[src/rtl/sat_counter.sv]
// Saturating up-counter with synchronous clear; clear has priority over increment.
module sat_counter #(
  parameter int unsigned W = 32
) (
  input  logic         clk,
  input  logic         rst,
  input  logic         inc,
  input  logic         clr,
  output logic [W-1:0] q
);

  logic [W-1:0] q_q, q_d;

  always_comb begin
    q_d = q_q;
    if (clr) begin
      q_d = '0;
    end else if (inc && (q_q != '1)) begin
      q_d = q_q + W'(1);
    end
  end

  always_ff @(posedge clk or negedge rst) begin
    if (!rst) begin
      q_q <= '0;
    end else begin
      q_q <= q_d;
    end
  end

  assign q = q_q;

endmodule

[config.mk]
export PLATFORM = asap7
export DESIGN_NAME = sat_counter
export DESIGN_NICKNAME = d
export VERILOG_FILES = /design/src/rtl/sat_counter.sv
export SDC_FILE = /design/constraint.sdc
export NUM_CORES = 1
export LEC_CHECK = 0
export ABC_AREA = 0
export BUFFER_PORTS_ARGS = -buffer_cell BUFx2_ASAP7_75t_R
export CORE_MARGIN = 0.75
export CORE_UTILIZATION = 40
export CORNER = TC
export CTS_BUF_LIST = BUFx2_ASAP7_75t_R
export DETAILED_ROUTE_END_ITERATION = 12
export PLACE_DENSITY = 0.66
export SLEW_MARGIN = 20
export SYNTH_ARGS = -nofsm -noshare
export SYNTH_HDL_FRONTEND = slang
export SYNTH_SLANG_ARGS = --single-unit
[constraint.sdc]
# times in ps, capacitances in fF
create_clock -name clk -period 330 [get_ports clk]
set_input_delay 16.5 -clock clk [delete_from_list [all_inputs] [get_ports clk]]
set_output_delay 16.5 -clock clk [all_outputs]
set_load 2 [all_outputs]
Word-level counts from Yosys, hierarchy flattened
Index checks and enable logic that the tools add are counted.
- flip-flop bits (word level): 32
- logic and storage cells: 7
- input port bits: 4
- output and inout bits: 32
- mux-type cells: 2
- equality and inequality tests: 1
- add/subtract/negate cells: 1
- reduce and logical (&&, ||, !) cells: 2
- operators with widths (operator ; number):
    $mux 32 ; 2
    $add 32x1->32 const B ; 1
    $ne 32x32->1 const B ; 1
    $reduce_bool 2->1 ; 1
    $logic_and 1x1->1 ; 1

Longest topological paths before layout
Gate-level depths: netlist of the first run.
- depth in word-level cells: 4
- gate-level depth with buffers: 7
- depth with buffers taken out: 5

Worst setup path before layout of the first run
Ideal clock, no wire load.
- path kind: register to register
- start point: reg q_q[0], in the netlist q[0]
- end point: reg q_q[23], in the netlist q[23]
- cell stages (with the launch flop): 7
- required time: 301.9 ps
- path slack: 19.9 ps
- data arrival time: 282.0 ps
- path buffers: 1
- cells stage by stage: DFFASRHQNx1 > OR5x1 > BUFx6f > OR5x1 > OR4x1 > AO22x1 > AOI21x1
- cells in the longest elaborated chain, start to end: 3
- elaborated cells on any way between the ends: 6
- those cells by class: add/sub (1); eq/ne (1); mux (2); reduce/logical (2)
- ends and longest elaborated chain (item ; line ; RTL):
    start, declared ; 12 ; logic [W-1:0] q_q, q_d;
    start signal, assigned ; 27 ; q_q <= q_d;
    $add 32x1->32 or $ne 32x32->1 (tied branches) ; 19, 18 ;
    $mux 32 or $logic_and 1x1->1 (tied branches) ; 18 ; end else if (inc && (q_q != '1)) begin
    $mux 32 or $reduce_bool 2->1 (tied branches) ; -- ;
Parallel ways exist; a longest one is shown, timed or not. The select of a mux whose other input is x is not followed.
A chain may end at the register's enable or synchronous reset.

Worst setup path in the final report of the first run
- start point: reg q_q[3], in the netlist q[3]
- end point: reg q_q[18], in the netlist q[18]
The elaborated chain is that of the path after synthesis.

==> metrics.yaml, run 1 <==
critical_path:
  reg2reg_slack_ps: 11
  crit_arrival_ps: 350
  path_max_fanout: 16
  cp_data_required_time_ps: 361
  startpoint_type: "flop"
  worstSetupEndpointType: "flop"
  worstSetupPathType: "flop to flop"
synthesis:
  netlist_instances: 218
  synthDistinctLibCells: 30
  avgSynthCellArea_sq_um: 0.1368
  synth-seq-cells: 32
  syn_area_sq_um: 29.82
  yosys_warnings: 1
  ys.flop_type: "DFFASRHQNx1"
  async_reset_ff_share_pct: 100.0
  yosysSeqAreaShare_pct: 40.68
timing:
  period_minus_slack_ps: 319.5
  rsz0062_at_grt: "false"
  max-slew-margin-rel_pct: 59.32
  layout_setup_ws_ps: 10.51
  setup-tns-final_ps: 0
  max_freq_mhz: 3130
  skew_ps: 5.755
  hold_viol: 0
  finalSetupViolCount: 0
  hold_ws_ps: 7.821
  period_share_pct: 96.81
  drv_slew: 0
  tightestPinTransition_ps: 130.2
clock_tree:
  clock-sinks: 32
  cts_buffers: 5
  clock-root-buffer: "BUFx2"
  h-tree-depth: 2
  cts_tree: "done"
  clock_latency_ps: 52
  path_clk_slew_ps: 32
  clockBufferDepth: 2
global_routing:
  grt_usage_pct: 8.142
  overflow: 0
  grt_max_degree: 31
  grt_pass1_wl_microns: 1050
  grt_pass1_vias: 2279
placed_design:
  gp_congestion: 0.5686
  dpl_worst_slack_ps: 9.758
  portBuffers: 35
  numPlacedInstances: 365
  hpwl_microns: 488.9
hold_path:
  hold_class: "input pin to flop"
floorplanning:
  dieWidth_microns: 10.13
  coreArea_sq_um: 71.86
  dieArea_sq_um: 102.7
  ioPinCount: 36
  die_h_microns: 10.13
  start_util_pct: 41.49
  rows: 31
finish:
  largest_reg_flops: 32
  layout_common_cells: "BUFx2 (45), INVx1 (40), DFFASRHQNx1 (32), TIEHIx1 (32), BUFx3 (27)"
  area_delta_synth_final_pct: 27.97
  fin_cells: 378
  mostFrequentLayoutCell: "BUFx2"
  nets: 319
  diodes: 0
  drive_gt1_share_pct: 34.49
routing:
  wirelength_microns: 640
  drtAntennaViolNets: 0
  wl_per_cell_microns: 1.693
  num_vias: 2463
  drtPass1Iterations: 4
  viasPerCell: 6.516
  drc: 0
  drt_iter0_drc: 37
outcome:
  status: "finished, final reports clean"
power:
  p_per_area_nw_per_um2: 3726
  vdd_drop_max_v: 0.0009868
  p_leak_uw: 0.03012
run:
  drv_cap: 0
==> layer usage <==
| layer | routed length (microns) | vias up | GRT usage [%] |
|---|---|---|---|
| M7 | 0 | - | 0 |
| M4 | 49 | 25 | 2.312 |
| M5 | 21 | 0 | 2.710 |
| M3 | 321 | 146 | 16.39 |
| M1 | - | 942 | - |
| M6 | 0 | 0 | 0 |
| M2 | 247 | 1350 | 18.34 |
==> cell type report <==
class,instances,area [sq um]
fill,438,33.71
multi-input combinational,136,15.10
inverter,40,1.750
tap,62,1.808
sequential,32,12.13
clock buffer,5,0.3645
clock inverter,3,0.1750
tie,32,1.400
timing repair buffer,68,5.424
==> cells in the mapped netlist, drive strengths merged, types with 2 or more instances <==
cell	number	share of area, %
INV	40	5.9
AOI211	3	1.8
XNOR2	2	1.1
OA21	9	3.1
AND2	2	0.59
OR3	16	4.7
AO21	20	5.9
DFFASRHQN	32	41
OR2	10	2.9
NOR3	3	1.6
OR5	8	3.1
OR4	15	5.1
AND4	3	1.0
OAI21	3	1.2
AOI21	4	1.6
NAND2	2	0.59
NOR2	12	3.5
AND3	4	1.2
AOI221	9	6.2
BUF	9	2.7
OA211	5	2.0
==> power by group <==
group | total, uW | internal (uW) | switching (uW)
clock network | 56.9 | 17.7 | 39.2
registers | 63.2 | 62.8 | 0.391
logic | 22.0 | 6.91 | 15.1
total | 142 | 87.5 | 54.6
==> path summary, 6_finish.rpt <==
kind                            start    end  cells past startpoint
min in group asynchronous         rst   q[9]                      3
max in group asynchronous         rst   q[5]                      4
worst max-delay path             q[3]  q[18]                      5
worst min register to register  q[27]  q[27]                      1
worst max register to register   q[3]  q[18]                      5
worst min-delay path              clr   q[7]                      3
==> per-stage QoR <==
stage	utilization, %	area, sq um	power (uW)
5_1_grt	53.09	38.16	148.5
4_1_cts	53.07	38.14	143.0
6_report	53.09	38.16	142.2
3_5_place_dp	51.82	37.24	86.48
2_1_floorplan	-	31.17	80.17
3_3_place_gp	51.82	37.24	86.30
==> worst max-delay path, stage by stage, from the launching register on <==
cell	delay, ps
DFFASRHQNx1	65
OR5x2	74
OR3x2	50
OA31x2	52
BUFx6f	35
AOI221x1	18
==> logic make-up after synthesis <==
kind of cell    Yosys count  share of synthesized area (%)
simple gates             76                          24.84
compound gates           58                          24.69
buf+inv                  49                          8.557
flops                    32                          40.68
xor+xnor                  2                          1.076
other cells               1                         0.1467
==> timing repair <==
action | CTS | global route
setup endpoints to repair | 0 | 11
hold buffers | 5 | 0
endpoints found under the hold margin | 38 | 0
resized for setup | 0 | 1
setup buffers | 0 | 0
(Power assumes the default switching activity.)
==> inputs of run 2 (changes only) <==
- BUFFER_PORTS_ARGS: -buffer_cell BUFx2_ASAP7_75t_R -> -buffer_cell BUFx4_ASAP7_75t_R
==> run 2 against run 1 <==
Compared with the run above:
- clock-buffer cell count is 2 higher
- via count decreased by 2.8%
- non-clock buffer count decreased by 5
- flip-flop and latch count unchanged
- largest power group unchanged
- cell count down 1.3%
- worst setup slack better by 2.9 ps
- critical path depth grew 1
- maximum frequency rose by 0.93%
- register-to-register slack better by 3 ps
==> metrics.yaml, run 2 (synthesized netlist as in run 1, its figures left out) <==
finish:
  layout_common_cells: "INVx1 (40), BUFx4 (35), DFFASRHQNx1 (32), TIEHIx1 (32), BUFx3 (24)"
  largest_reg_flops: 32  # unchanged
  area_delta_synth_final_pct: 29.88
  mostFrequentLayoutCell: "INVx1"
  stdcell_area_sq_um: 38.72  # +1.5%
  fin_cells: 373  # -1.3%
  nets: 314  # -1.6%
  drive_gt1_share_pct: 33.44  # -1.1 points
  diodes: 0  # unchanged
  fillers: 425  # -3.0%
placed_design:
  numPlacedInstances: 361  # -1.1%
  hpwl_microns: 466.1  # -4.7%
  gp_congestion: 0.5643  # -0.76%
  portBuffers: 35  # unchanged
  place_area_sq_um: 37.85  # +1.6%
run:
  drv_cap: 0  # unchanged
timing:
  skew_ps: 4.245  # -1.510 ps
  max_freq_mhz: 3159  # +0.93%
  setup-tns-final_ps: 0  # unchanged
  rsz0062_at_grt: "false"
  period_minus_slack_ps: 316.6  # -2.934 ps
  hold_viol: 0  # unchanged
  tightestPinTransition_ps: 143.2  # +12.99 ps
  finalSetupViolCount: 0  # unchanged
  drv_slew: 0  # unchanged
  period_share_pct: 95.93  # -0.89 points
  max-slew-margin-rel_pct: 55.27  # -4.1 points
critical_path:
  path_max_fanout: 9  # -7
  startpoint_type: "flop"
  worstSetupEndpointType: "flop"
  cp_cell_sequence: "OR5x2 > OR3x2 > BUFx3 > OR2x2 > OR4x1 > AOI221x1"
  crit_arrival_ps: 347  # -3 ps
  cp_data_required_time_ps: 361  # about the same
  cp_slowest_stage_delay_ps: 74  # about the same
  reg2reg_slack_ps: 13  # +3 ps
  slowest_stage: "OR5x2"
  worstSetupPathType: "flop to flop"
routing:
  wl_per_cell_microns: 1.713  # +1.2%
  wirelength_microns: 639  # -0.16%
  num_vias: 2395  # -2.8%
  viasPerCell: 6.421  # -1.5%
  drt_iter0_drc: 45  # +22%
  drc: 0  # unchanged
  drtPass1Iterations: 3  # -1
  drtAntennaViolNets: 0  # unchanged
floorplanning:
  coreArea_sq_um: 71.86  # unchanged
  dieWidth_microns: 10.13  # unchanged
  dieArea_sq_um: 102.7  # unchanged
  die_h_microns: 10.13  # unchanged
  ioPinCount: 36  # unchanged
  rows: 31  # unchanged
  start_util_pct: 41.49  # unchanged
global_routing:
  grt_usage_pct: 8.198  # +0.056 points
  grt_pass1_vias: 2278  # -0.044%
  overflow: 0  # unchanged
  grt_max_degree: 33  # +6.5%
  grt_pass1_wl_microns: 1054  # +0.38%
power:
  vdd_drop_max_v: 0.001307  # +32%
  p_per_area_nw_per_um2: 3752  # +0.70%
  p_leak_uw: 0.03238  # +7.5%
clock_tree:
  cts_buffers: 5  # unchanged
  path_clk_slew_ps: 29  # -3 ps
  clockBufferDepth: 2  # unchanged
  clock-sinks: 32  # unchanged
  clock-root-buffer: "BUFx2"
  cts_setup_buffers: 0  # unchanged
  clock_latency_ps: 51  # about the same
  h-tree-depth: 2  # unchanged
  cts_tree: "done"
outcome:
  status: "finished, final reports clean"
hold_path:
  hold_class: "input pin to flop"
==> run 2: final timing paths <==
path / cells after the start / startpoint / to
min in group asynchronous: 3 / rst / q[5]
max in group asynchronous: 3 / rst / q[24]
hold / removal: 3 / clr / q[12]
setup / recovery: 6 / q[2] / q[22]
hold reg to reg: 1 / q[21] / q[21]
setup reg to reg: 6 / q[2] / q[22]
==> run 2: through the flow <==
step | total power, uW | util [%] | hold slack [ps] | setup WS, ps
after floorplan | 80.17 | - | -4.663 | 19.92
after global placement | 86.94 | 52.67 | 34.68 | 16.27
after detailed placement | 86.94 | 52.67 | 34.75 | 11.33
after CTS | 145.9 | 53.76 | 0.8606 | 8.290
after global routing | 150.8 | 53.89 | 12.77 | 4.305
final | 145.3 | 53.89 | 14.76 | 13.45
==> run 2: routing by layer <==
layer | GRT usage, % | wire (microns)
M2 | 18.06 | 239
M7 | 0 | 0
M4 | 2.150 | 49
M5 | 2.752 | 22
M3 | 16.95 | 327
M6 | 0 | 0
==> run 2: report_power, final <==
group,leakage [uW],switching (uW),internal (uW)
Sequential,0.00451,0.423,62.9
Clock,0.000529,37.6,22.1
Combinational,0.0273,15.0,7.28
==> run 2: area by class of cell <==
type	instances	area (sq um)	share of cell area [%]
sequential	32	12.13	31.33
tap	62	1.808	4.669
inverter	40	1.750	4.518
timing repair buffer	63	5.963	15.40
tie	32	1.400	3.614
multi-input combinational	136	15.10	39.01
clock inverter	1	0.05832	0.1506
clock buffer	7	0.5103	1.318
==> run 2: worst max-delay path: cells and delay by family (launching register included) <==
kind | cells | cell delay [ps]
DFF | 1 | 69
AOI/OAI and AO/OA | 1 | 15
and+or+nand+nor | 4 | 188
buffers and inverters | 1 | 23
==> run 2: what timing repair did <==
item	CTS	global route
hold endpoints to repair	36	1
setup endpoints to repair	0	3
gates resized for setup	0	1
hold buffers	3	1
==> inputs of run 3 (changes only) <==
- CORE_MARGIN: 0.75 -> 1
- clock period: 330 -> 370 ps (I/O delays scaled with it)
==> run 3 against run 2 <==
Compared with the run above:
- maximum frequency is 6.5% lower
- core utilization fell by 1.8 points
- critical path depth is 1 lower
- routed wire length is 1.3% lower
- total power shrank 14%
- clock skew grew 0.59 ps
- non-clock buffer count fell by 14
- combinational power shrank 14%
- flip-flop and latch count stayed put
- via count increased by 1.3%
- critical path type unchanged
- largest power group unchanged
==> metrics.yaml, run 3 (synthesized netlist as in run 1, its figures left out) <==
timing:
  period_minus_slack_ps: 338.4  # +21.85 ps
  hold_ws_ps: 5.376  # -9.382 ps
  rsz0062_at_grt: "false"
  period_share_pct: 91.46  # -4.5 points
  max-slew-margin-rel_pct: 56.34  # +1.1 points
  tightestPinTransition_ps: 139.7  # -3.447 ps
  setup-tns-final_ps: 0  # unchanged
  skew_ps: 4.838  # +0.5936 ps
  drv_slew: 0  # unchanged
  hold_viol: 0  # unchanged
  finalSetupViolCount: 0  # unchanged
  max_freq_mhz: 2955  # -6.5%
hold_path:
  whs_path_depth: 3  # unchanged
  hold_class: "input pin to flop"
clock_tree:
  cts_buffers: 5  # unchanged
  clock_latency_ps: 52  # about the same
  cts_tree: "done"
  cts_resized: 0  # unchanged
  clock-sinks: 32  # unchanged
  cts-hold-fix-buffers: 3  # unchanged
  clockBufferDepth: 2  # unchanged
  path_clk_slew_ps: 30  # about the same
  h-tree-depth: 2  # unchanged
  cts_setup_buffers: 0  # unchanged
  clock-root-buffer: "BUFx2"
critical_path:
  cp_top_family: "simple AND/OR/NAND/NOR gates"
  critPathBufInv: 1  # unchanged
  path_max_fanout: 20  # +11
  cp_data_required_time_ps: 402  # +41 ps
  startpoint_type: "flop"
  crit_arrival_ps: 370  # +23 ps
  worstSetupEndpointType: "flop"
  worstSetupPathType: "flop to flop"
  cp_slowest_stage_delay_ps: 75  # about the same
  reg2reg_slack_ps: 32  # +18 ps
  reg2reg_depth: 5  # -1
  slowest_stage: "OR5x1"
  cp_num_cells: 5  # -1
  cp_cell_sequence: "OR5x1 > OR3x2 > OA31x2 > BUFx3 > AOI221x1"
run:
  drv_cap: 0  # unchanged
global_routing:
  overflow: 0  # unchanged
  grt_max_degree: 33  # unchanged
  grt_pass1_wl_microns: 1006  # -4.6%
  grt_usage_pct: 6.967  # -1.2 points
  grt_pass1_vias: 2162  # -5.1%
finish:
  layout_common_cells: "INVx1 (40), BUFx4 (35), DFFASRHQNx1 (32), TIEHIx1 (32), AO21x1 (20)"
  mostFrequentLayoutCell: "INVx1"
  final_util_pct: 52.06  # -1.8 points
  nets: 300  # -4.5%
  largest_reg_flops: 32  # unchanged
  stdcell_area_sq_um: 37.41  # -3.4%
  fillers: 413  # -2.8%
  drive_gt1_share_pct: 29.73  # -3.7 points
  diodes: 0  # unchanged
  area_delta_synth_final_pct: 25.48
placed_design:
  hpwl_microns: 457  # -2.0%
  place_area_sq_um: 36.71  # -3.0%
  portBuffers: 35  # unchanged
  gp_congestion: 0.5391  # -4.5%
routing:
  num_vias: 2426  # +1.3%
  drtPass1Iterations: 4  # +1
  m2_length_microns: 238  # -0.42%
  drc: 0  # unchanged
  wl_per_cell_microns: 1.763  # +2.9%
  viasPerCell: 6.777  # +5.5%
  wirelength_microns: 631  # -1.3%
  dr_wl_m4_microns: 58  # +18%
  wl_m3_microns: 311  # -4.9%
  drtAntennaViolNets: 0  # unchanged
  drt_iter0_drc: 59  # +31%
floorplanning:
  rows: 31  # unchanged
  coreArea_sq_um: 71.86  # unchanged
  dieArea_sq_um: 113.1  # +10%
  ioPinCount: 36  # unchanged
  die_h_microns: 10.63  # +4.9%
  start_util_pct: 41.49  # unchanged
  dieWidth_microns: 10.63  # +4.9%
power:
  power_uw: 124.3  # -14%
  p_leak_uw: 0.02967  # -8.4%
  p_per_area_nw_per_um2: 3323  # -11%
  vdd_drop_max_v: 0.0008887  # -32%
outcome:
  status: "finished, final reports clean"
==> run 3: changes by cell type in the layout (fill, tap and decap cells not counted) <==
cell,change
OR5x2,-1
INVx2,+1
OR5x1,+1
BUFx3,-13
BUFx2,-3
==> run 3: final cells by class <==
cell class,instances,area [sq um],share of cell area [%]
Clock inverter,2,0.1166,0.3118
Sequential cell,32,12.13,32.42
Inverter,40,1.750,4.677
Timing Repair Buffer,49,4.753,12.70
Clock buffer,5,0.3645,0.9743
Tap cell,62,1.808,4.832
Tie cell,32,1.400,3.741
Multi-Input combinational cell,136,15.09,40.34
==> run 3: metal layers <==
layer  vias up  global-route usage (%)  share of wire (%)
M5           0                   2.588                3.5
M6           0                       0                  0
M2        1338                   15.08                 38
M7           -                       0                  0
M4          37                   2.308                9.2
M3         148                   14.03                 49
M1         903                       -                  -
==> run 3: tightest hold or removal path, stage by stage <==
cell and delay [ps]:
BUFx4 24, AO21x1 20, AOI21x1 10
==> run 3: path summary, 6_finish.rpt <==
path                        from  endpoint
hold reg to reg            q[21]     q[21]
setup reg to reg            q[2]     q[18]
hold / removal               inc     q[23]
setup / recovery            q[2]     q[18]
min in group asynchronous    rst      q[5]
max in group asynchronous    rst     q[14]
==> run 3: stage by stage <==
step                      cells  worst slack [ps]
after CTS                   358             33.50
after detailed placement    348             36.23
after floorplan             249             59.92
final                       358             31.60
after global placement      348             41.06
after global routing        358             21.51
==> run 3: report_power, final <==
group | switching (uW) | total (uW) | leakage [uW] | internal (uW)
registers | 0.370 | 56.5 | 0.00451 | 56.1
logic | 13.2 | 19.2 | 0.0247 | 5.97
clock network | 33.6 | 48.7 | 0.000443 | 15.2
